$ cat config.mk
export PLATFORM = asap7
export DESIGN_NAME = key_matrix_scan
export DESIGN_NICKNAME = d
export VERILOG_FILES = /design/src/rtl/key_pkg.sv /design/src/rtl/key_col_sync.sv /design/src/rtl/key_matrix_scan.sv
export SDC_FILE = /design/constraint.sdc
export NUM_CORES = 1
export LEC_CHECK = 0
export BUFFER_PORTS_ARGS = -buffer_cell BUFx2_ASAP7_75t_R
export CAP_MARGIN = 20
export CORE_UTILIZATION = 50
export CORNER = WC
export CTS_BUF_LIST = BUFx8_ASAP7_75t_R
export DETAILED_ROUTE_END_ITERATION = 12
export GPL_TIMING_DRIVEN = 0
export PLACE_DENSITY = 0.72
export SLEW_MARGIN = 20
export SYNTH_ARGS = -nofsm -noshare
export SYNTH_HDL_FRONTEND = slang
export SYNTH_HIERARCHICAL = 1
export SYNTH_MINIMUM_KEEP_SIZE = 0
export SYNTH_SLANG_ARGS = --single-unit
$ cat constraint.sdc
# times in ps, capacitances in fF
create_clock -name clk -period 814 [get_ports clk]
set_input_delay 122.1 -clock clk [delete_from_list [all_inputs] [get_ports clk]]
set_output_delay 122.1 -clock clk [all_outputs]
set_load 1 [all_outputs]
$ cat src/rtl/key_pkg.sv
// rtl/key_pkg.sv - shared types and constants for the key matrix scanner
// Purpose: FSM state encoding, event code width and a counter-width helper.
// Ports: none (package).
package key_pkg;

  localparam int KEY_CODE_W = 8;
  localparam int KEY_MAX    = 256;

  typedef enum logic [2:0] {
    IDLE,
    DRIVE,
    SAMPLE,
    COMPARE,
    EMIT
  } key_state_t;

  // Width of a counter/index that must hold 0..n-1; never narrower than 1 bit.
  function automatic int cnt_w(input int n);
    return (n > 1) ? $clog2(n) : 1;
  endfunction

endpackage

$ cat src/rtl/key_col_sync.sv
// rtl/key_col_sync.sv - two-flop synchronizer for the raw matrix columns
// Purpose: bring the asynchronous, pulled-high column pins into the clk domain.
// Ports:
//   clk  - system clock
//   rst  - asynchronous active-high reset; output resets to all 1 (no key)
//   d    - raw asynchronous column inputs
//   q    - synchronized column inputs
module key_col_sync #(
  parameter int WIDTH = 4
) (
  input  logic             clk,
  input  logic             rst,
  input  logic [WIDTH-1:0] d,
  output logic [WIDTH-1:0] q
);

  logic [WIDTH-1:0] meta;

  always_ff @(posedge clk or posedge rst) begin
    if (rst) begin
      meta <= '1;
      q    <= '1;
    end else begin
      meta <= d;
      q    <= meta;
    end
  end

endmodule

$ cat src/rtl/key_matrix_scan.sv
// rtl/key_matrix_scan.sv - row-sequenced key matrix scanner with frame debounce
// Purpose: drives one active-low row at a time, samples the active-low columns
//   into a frame, debounces whole frames and emits press/release events.
// Ports:
//   clk, rst        - system clock, asynchronous active-high reset
//   scan_en         - enables scanning (acted on at frame boundaries)
//   col_n           - raw active-low column inputs
//   row_n           - active-low row drives, at most one bit low
//   evt_valid/ready - event handshake
//   evt_code        - key index row*COLS+col
//   evt_press       - 1 press, 0 release
//   busy            - FSM not idle
module key_matrix_scan
  import key_pkg::*;
#(
  parameter int ROWS           = 4,
  parameter int COLS           = 4,
  parameter int SETTLE_CYC     = 16,
  parameter int DEBOUNCE_SCANS = 4
) (
  input  logic                  clk,
  input  logic                  rst,
  input  logic                  scan_en,
  input  logic [COLS-1:0]       col_n,
  output logic [ROWS-1:0]       row_n,
  output logic                  evt_valid,
  input  logic                  evt_ready,
  output logic [KEY_CODE_W-1:0] evt_code,
  output logic                  evt_press,
  output logic                  busy
);

  localparam int NKEYS = ROWS * COLS;
  localparam int ROW_W = cnt_w(ROWS);
  localparam int IDX_W = cnt_w(NKEYS);
  localparam int SET_W = cnt_w(SETTLE_CYC);
  localparam int STB_W = cnt_w(DEBOUNCE_SCANS + 1);

  localparam logic [ROW_W-1:0] ROW_LAST    = ROW_W'(ROWS - 1);
  localparam logic [IDX_W-1:0] IDX_LAST    = IDX_W'(NKEYS - 1);
  localparam logic [SET_W-1:0] SETTLE_LAST = SET_W'(SETTLE_CYC - 1);
  localparam logic [STB_W-1:0] STB_MAX     = STB_W'(DEBOUNCE_SCANS);

  key_state_t       state, state_nxt;
  logic [ROW_W-1:0] row;
  logic [SET_W-1:0] settle_cnt;
  logic [STB_W-1:0] stable_cnt;
  logic [IDX_W-1:0] idx;
  logic [NKEYS-1:0] frame, prev_frame, deb_state;
  logic [COLS-1:0]  col_sync;

  logic             frame_same;
  logic [STB_W-1:0] stable_upd;
  logic             cmp_emit;
  logic             key_diff;
  logic             emit_last;
  logic             emit_step;
  logic             emit_done;

  key_col_sync #(.WIDTH(COLS)) u_col_sync (
    .clk (clk),
    .rst (rst),
    .d   (col_n),
    .q   (col_sync)
  );

  // Debounce and emit decisions shared by the next-state and datapath logic.
  always_comb begin
    frame_same = (frame == prev_frame);
    if (!frame_same)
      stable_upd = '0;
    else if (stable_cnt == STB_MAX)
      stable_upd = stable_cnt;
    else
      stable_upd = stable_cnt + STB_W'(1);
    // frame == prev_frame whenever stable_upd reaches the max, so comparing
    // frame against deb_state is the same as comparing the new prev_frame.
    cmp_emit  = (stable_upd == STB_MAX) && (frame != deb_state);
    key_diff  = (deb_state[idx] != prev_frame[idx]);
    emit_last = (idx == IDX_LAST);
    // An unchanged key is skipped in one cycle; a changed one waits for ready.
    emit_step = !key_diff || evt_ready;
    emit_done = emit_step && emit_last;
  end

  // State register
  always_ff @(posedge clk or posedge rst) begin
    if (rst) state <= IDLE;
    else     state <= state_nxt;
  end

  // Next-state logic
  always_comb begin
    state_nxt = state;
    case (state)
      IDLE:    if (scan_en) state_nxt = DRIVE;
      DRIVE:   if (settle_cnt == SETTLE_LAST) state_nxt = SAMPLE;
      SAMPLE:  state_nxt = (row == ROW_LAST) ? COMPARE : DRIVE;
      COMPARE: begin
        if (cmp_emit)     state_nxt = EMIT;
        else if (scan_en) state_nxt = DRIVE;
        else              state_nxt = IDLE;
      end
      EMIT:    if (emit_done) state_nxt = scan_en ? DRIVE : IDLE;
      default: state_nxt = IDLE;
    endcase
  end

  // Counters and frame registers
  always_ff @(posedge clk or posedge rst) begin
    if (rst) begin
      row        <= '0;
      settle_cnt <= '0;
      stable_cnt <= '0;
      idx        <= '0;
      frame      <= '0;
      prev_frame <= '0;
      deb_state  <= '0;
    end else begin
      case (state)
        IDLE: begin
          row        <= '0;
          settle_cnt <= '0;
        end
        DRIVE: begin
          if (settle_cnt == SETTLE_LAST) settle_cnt <= '0;
          else                           settle_cnt <= settle_cnt + SET_W'(1);
        end
        SAMPLE: begin
          frame[int'(row)*COLS +: COLS] <= ~col_sync;
          settle_cnt <= '0;
          if (row != ROW_LAST) row <= row + ROW_W'(1);
        end
        COMPARE: begin
          row <= '0;
          idx <= '0;
          if (!frame_same) prev_frame <= frame;
          // Leaving for IDLE restarts debounce so a resumed scan starts fresh.
          if (!cmp_emit && !scan_en) stable_cnt <= '0;
          else                       stable_cnt <= stable_upd;
        end
        EMIT: begin
          if (key_diff && evt_ready) deb_state[idx] <= ~deb_state[idx];
          if (emit_step && !emit_last) idx <= idx + IDX_W'(1);
          if (emit_done && !scan_en) stable_cnt <= '0;
        end
        default: ;
      endcase
    end
  end

  // Outputs
  always_comb begin
    row_n = '1;
    if (state == DRIVE || state == SAMPLE) row_n[row] = 1'b0;
    evt_valid = (state == EMIT) && key_diff;
    evt_code  = evt_valid ? KEY_CODE_W'(idx) : '0;
    evt_press = evt_valid & prev_frame[idx];
    busy      = (state != IDLE);
  end

endmodule

**Word level (Yosys, flattened, before mapping)**

Index checks and enable logic that the tools add are counted.

- Word-level logic and storage cells: 103
- Bits in registers: 72
- Output and inout port bits: 15
- Input port bits: 8

- Magnitude comparators: 4
- Eq/ne operators: 19
- Muxes and demuxes: 30
- Shifts and indexed selects: 2
- Reductions and logical operators: 28
- Bitwise operators: 5
- $add $sub $neg: 5

Operator list:

| kind | number |
|---|---|
| negation 4 -> 33 bit | 1 |
| variable shift 4 x 33 -> 16 bit, first input constant | 1 |
| indexed part select 4 x 33 -> 16 bit | 1 |
| bitwise mux 16 bit | 2 |
| two-way mux 3 bit | 8 |
| == test 16 bit | 1 |
| two-way mux 4 bit | 4 |
| != test 16 bit | 1 |
| one-hot mux 4 bit (2 select lines) | 2 |
| one-hot mux 3 bit (5 select lines) | 1 |
| != test 2 bit, second input constant | 7 |
| AND reduction 2 bit | 5 |
| == test 3 bit, second input constant | 3 |
| logical AND 1 bit | 9 |
| adder 4 x 1 -> 4 bit, second input constant | 2 |
| binary-select mux 1 bit (select 4 bit) | 2 |
| == test 4 bit, second input constant | 2 |
| NOT 4 bit | 2 |
| == test 3 x 2 -> 1 bit, second input constant | 2 |
| one-hot mux 3 bit (2 select lines) | 1 |
| nonzero test 2 bit | 3 |
| < comparator 4 x 5 -> 1 bit, second input constant | 1 |
| two-way mux 1 bit | 5 |
| demux 1 bit (select 4 bit) | 1 |
| other kinds (19) | 26 |

**Longest topological paths before layout**

Gate-level depths: netlist of the first run.

- Depth in word-level cells: 9
- Depth in mapped cells: 9
- Depth with buffers taken out: 7

**By module**

The synthesis of the first run kept the hierarchy.

By module, submodules not included:

| module | cells each | area an instance (µm²) | sequential area each (µm²) | times used |
|---|---|---|---|---|
| key_matrix_scan | 477 | 63.336 | 24.261 | 1 |
| key_col_sync | 18 | 3.732 | 3.033 | 1 |

**Worst setup path after synthesis of the first run**

No wires, ideal clock.

- Path kind: register to output
- Start: register idx[0]
- End: output evt_code[0]
- Setup slack: 203.0 ps
- Stages on the path, launching flop included: 8
- Arrival: 488.9 ps
- Data required time: 691.9 ps
- Path buffers: 2
- Path through: DFFASRHQNx1 > BUFx2 > OA211x2 > OA33x2 > OA221x2 > XOR2x2 > BUFx2 > AND3x1

- Word-level cells in the longest chain between the ends: 5
- Elaborated cells between the ends (all ways): 7
- Classes of those cells: eq/ne: 1; mux: 5; reduce/logical: 1

Ends and longest elaborated chain:

| what | line | RTL |
|---|---|---|
| start, declared | key_matrix_scan.sv:48 | `logic [IDX_W-1:0] idx;` |
| start signal, assigned | key_matrix_scan.sv:144 | `if (emit_step && !emit_last) idx <= idx + IDX_W'(1);` |
| binary-select mux 1 bit (select 4 bit) | key_matrix_scan.sv:79 | `key_diff = (deb_state[idx] != prev_frame[idx]);` |
| two-way mux 1 bit (implied by the code) | key_matrix_scan.sv:79 |  |
| != test 1 bit | key_matrix_scan.sv:79 |  |
| logical AND 1 bit | key_matrix_scan.sv:156 | `evt_valid = (state == EMIT) && key_diff;` |
| two-way mux 4 bit * | key_matrix_scan.sv:157 | `evt_code = evt_valid ? KEY_CODE_W'(idx) : '0;` |
| end, declared | key_matrix_scan.sv:28 | `output logic [KEY_CODE_W-1:0] evt_code,` |

Mark *: on every way between the ends. The rest lies on a longest branch, timed or not. The select of a mux whose other input is x is not followed.

**Worst setup path in the final report of the first run**

- Start: register idx[0]
- End: output evt_code[3]

- Word-level cells in the longest chain between the ends: 5
- Elaborated cells between the ends (all ways): 7
- Classes of those cells: eq/ne: 1; mux: 5; reduce/logical: 1

Ends and longest elaborated chain:

| what | line |
|---|---|
| binary-select mux 1 bit (select 4 bit) | key_matrix_scan.sv:79 |
| two-way mux 1 bit (implied by the code) | key_matrix_scan.sv:79 |
| != test 1 bit * | key_matrix_scan.sv:79 |
| logical AND 1 bit * | key_matrix_scan.sv:156 |
| two-way mux 4 bit * | key_matrix_scan.sv:157 |

Marked as above.

==> results of run 1 <==
## power breakdown
part	total (mW)	internal [mW]	switching (mW)	leakage, nW
Sequential	0.107	0.0872	0.0197	154
Combinational	0.240	0.104	0.135	661
Clock	0.0680	0.0355	0.0324	41.5
Total	0.415	0.227	0.187	856
## flip-flops by register name (all words and copies together), names as in the netlist
name / flops
deb_state: 16
frame: 16
prev_frame: 16
idx: 4
settle_cnt: 4
u_col_sync/meta: 4
u_col_sync/q: 4
stable_cnt: 3
state: 3
row: 2
## synth_stat cells, drive strengths merged, types with 3 or more instances
master,count,area (um^2)
DFFASRHQN,72,27.3
INV,68,3.24
AND3,51,4.46
NAND2,43,3.76
BUF,36,2.87
OA21,36,3.67
AOI21,23,2.68
AO21,19,1.66
OR3,19,1.66
XNOR2,17,2.74
XOR2,17,2.73
OA211,15,1.75
AND2,13,1.14
AND4,13,1.33
OR4,12,1.22
AO221,6,0.875
NOR2,6,0.525
OR2,5,0.437
AND5,4,0.467
OR5,4,0.467
AO32,3,0.350
OAI21,3,0.350
## metal layers
layer	GRT usage, %	vias up	wire [um]
M1	-	1813	-
M2	22.4	2731	533
M3	19.5	307	699
M4	2.24	22	121
M5	2.73	0	26
M6	0	0	0
M7	0	-	0
## kinds of logic (layout without fill, tap and decap cells)
| group | after synthesis | after routing | share of synthesized area, % |
|---|---|---|---|
| AND/OR/NAND/NOR | 170 | 170 | 23.1 |
| buffers and inverters | 104 | 140 | 9.11 |
| XOR/XNOR | 34 | 34 | 8.15 |
| AO/OA/AOI/OAI | 112 | 112 | 18.8 |
| other | 3 | 76 | 0.196 |
| flip-flops | 72 | 72 | 40.7 |
## final cells by class
| class | count | area [um^2] | share of cell area, % |
|---|---|---|---|
| plain buffers | 36 | 2.87 | 3.74 |
| clock buffers | 10 | 1.75 | 2.28 |
| clock inverters | 6 | 0.525 | 0.683 |
| inverters | 68 | 3.28 | 4.27 |
| multi-input cells | 316 | 33.5 | 43.6 |
| flip-flops and latches | 72 | 27.3 | 35.5 |
| well taps | 84 | 2.45 | 3.19 |
| tie cells | 76 | 3.32 | 4.32 |
| repair buffers | 20 | 1.87 | 2.43 |
## worst max-delay path, cell delays in order, from the launching register on
cell         delay [ps]
DFFASRHQNx1         103
INVx1                55
OA211x2              77
OA33x2               69
OA221x2              63
XOR2x2               73
BUFx2                55
AND3x1               44
BUFx2                29
## final timing paths
| kind | to | slack, ps | from |
|---|---|---|---|
| worst max register to register | deb_state[6]$_DFFE_PP0P_ | 203 | idx[0]$_DFFE_PP0P_ |
| max in group asynchronous | prev_frame[5]$_DFFE_PP0P_ | 645 | rst |
| worst min register to register | u_col_sync/q[1]$_DFF_PP1_ | 75 | u_col_sync/meta[1]$_DFF_PP1_ |
| worst min-delay path | u_col_sync/meta[2]$_DFF_PP1_ | 45 | col_n[2] |
| min in group asynchronous | u_col_sync/q[3]$_DFF_PP1_ | 61 | rst |
| worst max-delay path | evt_code[3] | 43 | idx[0]$_DFFE_PP0P_ |
## per-stage QoR
step	util, %	hold slack [ps]	instances
floorplan	-	74.3	568
global placement	56.8	75.7	670
detailed placement	57.2	75.5	672
CTS	59.0	42.1	688
global route	59.0	39.0	688
finish	59.0	44.8	688
==> summary.md, run 1 <==
| Metric | Value |
|---|---|
| CTS hold repair buffers | 0 |
| Synth warn | 33 |
| Post-CTS Setup Bufs | 0 |
| Worst Tran Pin Value | 128 ps |
| H-tree levels | 3 |
| Sequential fraction of the synthesis area | roughly two fifths |
| Num CTS Buffers | 9 |
| Final Worst Setup Slack | roughly 43 ps |
| Design area | 76.9 um^2 |
| Core Region | about 130 um^2 |
| Max-cap viol count | 0 |
| Max Fclk | about 1300 MHz |
| Outcome | finished clean |
| Min cycle time layout | between 700 and 800 ps |
| Ys async rst share | between 90% and 100% |
| GR Overflow Total | 0 |
| Initial Utilization | approximately 50% |
| Chip Width | between 10 and 15 um |
| Dpl ws | around 130 ps |
| Vias in the first global route | 4352 |
| Layout cell share with drive strength beyond 1 | around 31% |
| Hold Path Class | input pin to register |
| Number of cell rows | 42 |
| Drt initial violations | around 130 |
| Max-slew violation count | 0 |
| Fin. Hold Viols | 0 |
| RSZ-0062 raised after global routing | no |
| Die ar. | between 150 and 200 um^2 |
| Setup crit start kind | register |
| First-pass GRT wire length | about 2200 um |
| CP arrival | 649 ps |
| Final TNS setup | 0 ps |
| Post-CTS resize count | 0 |
| Wire per inst | ~2.0 um |
| Antenna Nets Post-Route | 0 |
| N_diodes | 0 |
| Via Count | between 4000 and 5000 |
| Post-route clock period utilization | between 90% and 100% |
| Mean area per synthesized cell | between 0.1 and 0.15 um^2 |
| Root buf cell | BUFx8 |
| PortBufs | 18 |
| Most frequent cells in the layout | 72 x DFFASRHQNx1, 72 x TIEHIx1, 58 x INVx1 |
| Clk_skew | between 4 and 5 ps |
| Clk slew on worst S/H paths | 24 ps |
| Hpwl dp | 1060 um |
| Clk sinks | slightly above 70 |
| Post-synthesis cell area | 67.1 um^2 |
| # setup viols final | 0 |
| Peak supply drop | around 3.2 mV |
| Hold path depth | 1 |
| Gr usage total | approximately a tenth |
| Largest net degree at the start of global routing | 26 |
| DRT Pass-1 Iters | 6 |
| Nets@finish | around 600 |
| Synth Register Bits | between 70 and 80 |
| Cells after synthesis | roughly 500 |
| Area growth syn-to-layout | 14.7% |
| FILL cells | a little over 700 |
| Number of I/O pins | 23 |
| GP Congestion | between 0.5 and 0.6 |
| CTS tree | done |
| LEAKAGE | around 860 nW |
| Req. time, crit path | 692 ps |
| PwrDens | ~5400 mW/mm^2 |
| Unique cell type count in the Yosys netlist | 32 |
| R2r worst-path depth | 8 |
| Detailed-route DRC error count | 0 |
| Worst setup EP type | primary output |
| Area after DPL | about 75 um^2 |
| PnR Total Power | slightly above 0.4 mW |
| Bufs on Longest Clock Path | 2 |
| Via density | 7.08 |
| WL final | about 1400 um |
| Top FF cell, synth | DFFASRHQNx1 |
| Maximum fanout along the worst path | 10 |
| Setup Crit Path Kind | register to primary output |
| Chip Height | about 14 um |
| Clock latency on the worst-skew pair | slightly below 80 ps |
| Slew Limit Headroom | roughly three fifths |
Power figures use the tool's default switching activity.
==> inputs of run 2 (changes only) <==
- CORE_UTILIZATION: 50 -> 60
- PLACE_DENSITY: 0.72 -> 0.83
==> summary.md, run 2 (synthesized netlist as in run 1, its figures left out) <==
| Metric | Value |
|---|---|
| Outcome | finished clean |
| RSZ-0062 raised after global routing | no |
| CTS tree | done |
| CTS hold repair buffers | 0 |
| Chip Height | approximately 13 um |
| Placed cells | 664 |
| Post-CTS Setup Bufs | 0 |
| Post-route clock period utilization | between 90% and 100% |
| Core Region | approximately 110 um^2 |
| # setup viols final | 0 |
| Wire per inst | slightly below 2 um |
| CP most frequent cell | BUFx2 |
| Crit-path cells | BUFx2, OA211x2, OA33x2, OA221x2, XOR2x2, BUFx2, AND3x1, BUFx2 |
| Max Fclk | 1300 MHz |
| Clock latency on the worst-skew pair | around 77 ps |
| Setup crit start kind | register |
| Hold Path Class | input pin to register |
| Critical-path top delay cell | DFFASRHQNx1 |
| Req. time, crit path | ~690 ps |
| WL final | between 1000 and 1500 um |
| Clk sinks | 72 |
| Bufs on Longest Clock Path | 2 |
| LEAKAGE | about 860 nW |
| Number of cell rows | 38 |
| Fin. Hold Viols | 0 |
| Detailed-route DRC error count | 0 |
| Nets@finish | between 600 and 700 |
| Initial Utilization | 62.1% |
| Layout cell share with drive strength beyond 1 | between 30% and 40% |
| Root buf cell | BUFx8 |
| Drt initial violations | about 120 |
| Setup Crit Path Kind | register to primary output |
| Via density | 7.23 |
| PortBufs | 18 |
| Flop2flop setup slack | 202 ps |
| Maximum fanout along the worst path | 10 |
| Area growth syn-to-layout | 14.4% |
| PwrDens | roughly 5400 mW/mm^2 |
| Vias in the first global route | 4294 |
| Largest net degree at the start of global routing | 27 |
| Slew Limit Headroom | between 60 and 70% |
| Post-CTS resize count | 0 |
| Clk slew on worst S/H paths | about 24 ps |
| Num CTS Buffers | 9 |
| Max-slew violation count | 0 |
| Hold WS | approximately 45 ps |
| N_diodes | 0 |
| H-tree levels | 3 |
| Most frequent cells in the layout | 72 x DFFASRHQNx1, 72 x TIEHIx1, 58 x INVx1 |
| Final core utilization | 71.0% |
| Final TNS setup | 0 ps |
| CP arrival | between 600 and 700 ps |
| Gr usage total | around a tenth |
| Antenna Nets Post-Route | 0 |
| Via Count | between 4000 and 5000 |
| DRT Pass-1 Iters | 4 |
| R2r worst-path depth | 8 |
| Worst Tran Pin Value | roughly 130 ps |
| First-pass GRT wire length | 2160 um |
| Max-cap viol count | 0 |
| Number of I/O pins | 23 |
| Worst setup EP type | primary output |
| Post-Layout Cell Count | approximately 680 |
| Clk_skew | 4.05 ps |
| GR Overflow Total | 0 |
| Largest registers | deb_state (16), frame (16), prev_frame (16) |
| Chip Width | around 13 um |
| Hold path depth | 1 |
| Largest stage delay, worst path | about 110 ps |
| Die ar. | between 150 and 200 um^2 |
| GP Congestion | 0.585 |
| Peak supply drop | roughly 4.4 mV |
| Min cycle time layout | slightly below 800 ps |
| Hpwl dp | ~1000 um |
run 2: cell count changes in the layout (fill, tap and decap cells not counted), sizes merged:
cell,before,now
INV,74,72
BUF,66,67
run 2: report_power, final:
| part | total (mW) | internal (mW) | switching (mW) | leakage (nW) |
|---|---|---|---|---|
| Combinational | 0.241 | 0.104 | 0.136 | 663 |
| Clock | 0.0687 | 0.0377 | 0.0310 | 42.0 |
| Sequential | 0.107 | 0.0872 | 0.0192 | 154 |
run 2: stage by stage:
stage | area (um^2) | setup WS (ps) | power, mW
final | 76.7 | 42.7 | 0.417
after detailed placement | 74.5 | 133 | 0.344
after global routing | 76.7 | 23.4 | 0.430
after global placement | 73.8 | 136 | 0.340
after CTS | 76.7 | 48.0 | 0.413
after floorplan | 70.3 | 203 | 0.309
run 2: cell type report:
cell class	instances	area [um^2]
Fill cell	558	31.3
Clock buffer	11	1.92
Inverter	68	3.28
Buffer	36	2.87
Multi-Input combinational cell	316	33.5
Timing Repair Buffer	20	1.95
Clock inverter	4	0.350
Tie cell	76	3.32
Tap cell	76	2.22
Sequential cell	72	27.3
run 2: path summary, 6_finish.rpt:
kind | from | endpoint
worst max register to register | idx[0]$_DFFE_PP0P_ | deb_state[12]$_DFFE_PP0P_
worst min register to register | u_col_sync/meta[3]$_DFF_PP1_ | u_col_sync/q[3]$_DFF_PP1_
max in group asynchronous | rst | deb_state[0]$_DFFE_PP0P_
worst min-delay path | col_n[0] | u_col_sync/meta[0]$_DFF_PP1_
worst max-delay path | idx[0]$_DFFE_PP0P_ | evt_code[0]
min in group asynchronous | rst | u_col_sync/meta[0]$_DFF_PP1_
run 2: routing by layer:
metal | GRT usage (%) | up-vias | wire (um)
M3 | 21.3 | 385 | 686
M5 | 3.03 | 0 | 32
M6 | 0 | 0 | 0
M7 | 0 | - | 0
M1 | - | 1812 | -
M4 | 2.05 | 44 | 159
M2 | 24.6 | 2671 | 463
run 2: worst max-delay path, delay by kind of cell (launching register included):
family | cells | cell delay [ps]
buffers and inverters | 3 | 146
DFF | 1 | 108
AOI/OAI and AO/OA | 3 | 196
xor gates and xnor gates | 1 | 75
and+or+nand+nor | 1 | 42
==> inputs of run 3 (changes only) <==
- CORE_ASPECT_RATIO: not set -> 1.1
==> summary.md, run 3 (synthesized netlist as in run 1, its figures left out) <==
| Metric | Value |
|---|---|
| Outcome | finished clean |
| Area after DPL | 74.5 um^2 |
| GR Overflow Total | 0 |
| CP top delay family | compound AO/OA/AOI/OAI gates |
| H-tree levels | 3 |
| LEAKAGE | ~850 nW |
| Placed cells | ~670 |
| N_diodes | 0 |
| Slew Limit Headroom | 59.2% |
| Root buf cell | BUFx8 |
| R2r worst-path depth | 8 |
| Design area | roughly 77 um^2 |
| Antenna Nets Post-Route | 0 |
| PortBufs | 18 |
| Nets@finish | roughly 610 |
| Detailed-route DRC error count | 0 |
| Final TNS setup | 0 ps |
| Setup Crit Path Kind | register to primary output |
| Wire per inst | 2.00 um |
| Chip Width | around 12 um |
| Post-CTS Setup Bufs | 0 |
| Chip Height | ~13 um |
| Crit-path cells | INVx1, OA211x2, OA33x2, OA221x2, XOR2x2, BUFx2, AND3x1, BUFx2 |
| Hold Path Class | input pin to register |
| Num CTS Buffers | 9 |
| Peak supply drop | ~3.9 mV |
| Largest net degree at the start of global routing | 24 |
| Clk sinks | 72 |
| Most frequent cells in the layout | 72 x DFFASRHQNx1, 72 x TIEHIx1, 58 x INVx1 |
| Core Region | 108 um^2 |
| PwrDens | approximately 5400 mW/mm^2 |
| WL final | approximately 1400 um |
| Area growth syn-to-layout | 14.7% |
| Clk slew on worst S/H paths | 25 ps |
| Clock latency on the worst-skew pair | 77 ps |
| RSZ-0062 raised after global routing | no |
| Req. time, crit path | 692 ps |
| Hpwl dp | 1030 um |
| Worst Tran Pin Value | between 100 and 150 ps |
| Maximum fanout along the worst path | 10 |
| Post-CTS resize count | 0 |
| GP Congestion | about 0.6 |
| Bufs on Longest Clock Path | 2 |
| Worst setup EP type | primary output |
| Fin. Hold Viols | 0 |
| Post-Layout Cell Count | about 700 |
| Hold path startpoint | col_n[1] |
| Clk_skew | 4.39 ps |
| Via density | ~7 |
| CTS hold repair buffers | 0 |
| Crit Reg-Reg Endpoint | deb_state[3]$_DFFE_PP0P_ |
| First-pass GRT wire length | 2220 um |
| Die ar. | around 160 um^2 |
| CP most frequent cell | BUFx2 |
| Largest registers | deb_state (16), frame (16), prev_frame (16) |
| Max-cap viol count | 0 |
| Vias in the first global route | about 4500 |
| Number of cell rows | 40 |
| R2r startpoint | idx[0]$_DFFE_PP0P_ |
| Max-slew violation count | 0 |
| Via Count | between 4000 and 5000 |
| Crit path buf inv count | 3 |
| # setup viols final | 0 |
| M4 wire length | about 140 um |
| Worst Setup SP | idx[0]$_DFFE_PP0P_ |
| DRT Pass-1 Iters | 4 |
| Routed M2 length | 458 um |
| Drt initial violations | 138 |
| Hold WS | approximately 44 ps |
| Layout cell share with drive strength beyond 1 | a little under a third |
| Hold Path End | u_col_sync/meta[1]$_DFF_PP1_ |
| Gr usage total | 10.9% |
| Setup crit start kind | register |
| Hold path depth | 1 |
| CP arrival | approximately 650 ps |
| Largest stage delay, worst path | between 100 and 150 ps |
| Max Fclk | about 1300 MHz |
| Flop2flop setup slack | 195 ps |
| Critical-path top delay cell | DFFASRHQNx1 |
| Number of I/O pins | 23 |
| CTS tree | done |
| Min cycle time layout | roughly 800 ps |
| Post-route clock period utilization | a little over nine tenths |
| Initial Utilization | around three fifths |
| DR WL M3 | ~730 um |
==> run 3: worst register-to-register path, delay by kind of cell (launching register included) <==
| family | cells | stage delay, ps |
|---|---|---|
| AO/OA/AOI/OAI | 4 | 244 |
| XOR/XNOR | 1 | 76 |
| AND/OR/NAND/NOR | 1 | 49 |
| flip-flops | 1 | 104 |
| buffers and inverters | 2 | 116 |
==> run 3: per-stage QoR <==
stage	power (mW)	worst slack (ps)	util, %
final	0.415	37.3	70.9
after floorplan	0.309	203	-
after global placement	0.341	131	68.1
after detailed placement	0.344	130	68.7
after global routing	0.429	14.8	70.9
after CTS	0.411	42.1	70.9
==> run 3: layout make-up <==
type | count | area [um^2]
fillers | 548 | 31.6
inverters | 68 | 3.28
plain buffers | 36 | 2.87
multi-input cells | 316 | 33.5
flip-flops and latches | 72 | 27.3
well taps | 80 | 2.33
clock inverters | 7 | 0.875
tie cells | 76 | 3.32
repair buffers | 20 | 1.84
clock buffers | 9 | 1.57
==> run 3: worst max-delay path by stage <==
stage | endpoint | slack (ps) | cells after the start
2_1_floorplan | evt_code[0] | 203 | 7
3_3_place_gp | evt_code[0] | 131 | 8
3_5_place_dp | evt_code[0] | 130 | 8
4_1_cts | evt_code[0] | 42 | 8
5_1_grt | evt_code[0] | 15 | 8
6_report | evt_code[0] | 37 | 8
==> run 3: metal layers <==
layer / up-vias / track usage (%) / share of wire, %
M1: 1813 / - / -
M6: 0 / 0 / 0
M5: 0 / 2.59 / 2.5
M7: - / 0 / 0
M3: 345 / 23.7 / 53
M2: 2706 / 24.6 / 34
M4: 44 / 2.41 / 10
==> run 3: power by group <==
part           total, mW  switching, mW  leakage [nW]  internal (mW)
registers          0.107         0.0195           154         0.0871
clock network     0.0673         0.0339          40.8         0.0333
logic              0.241          0.136           660          0.104
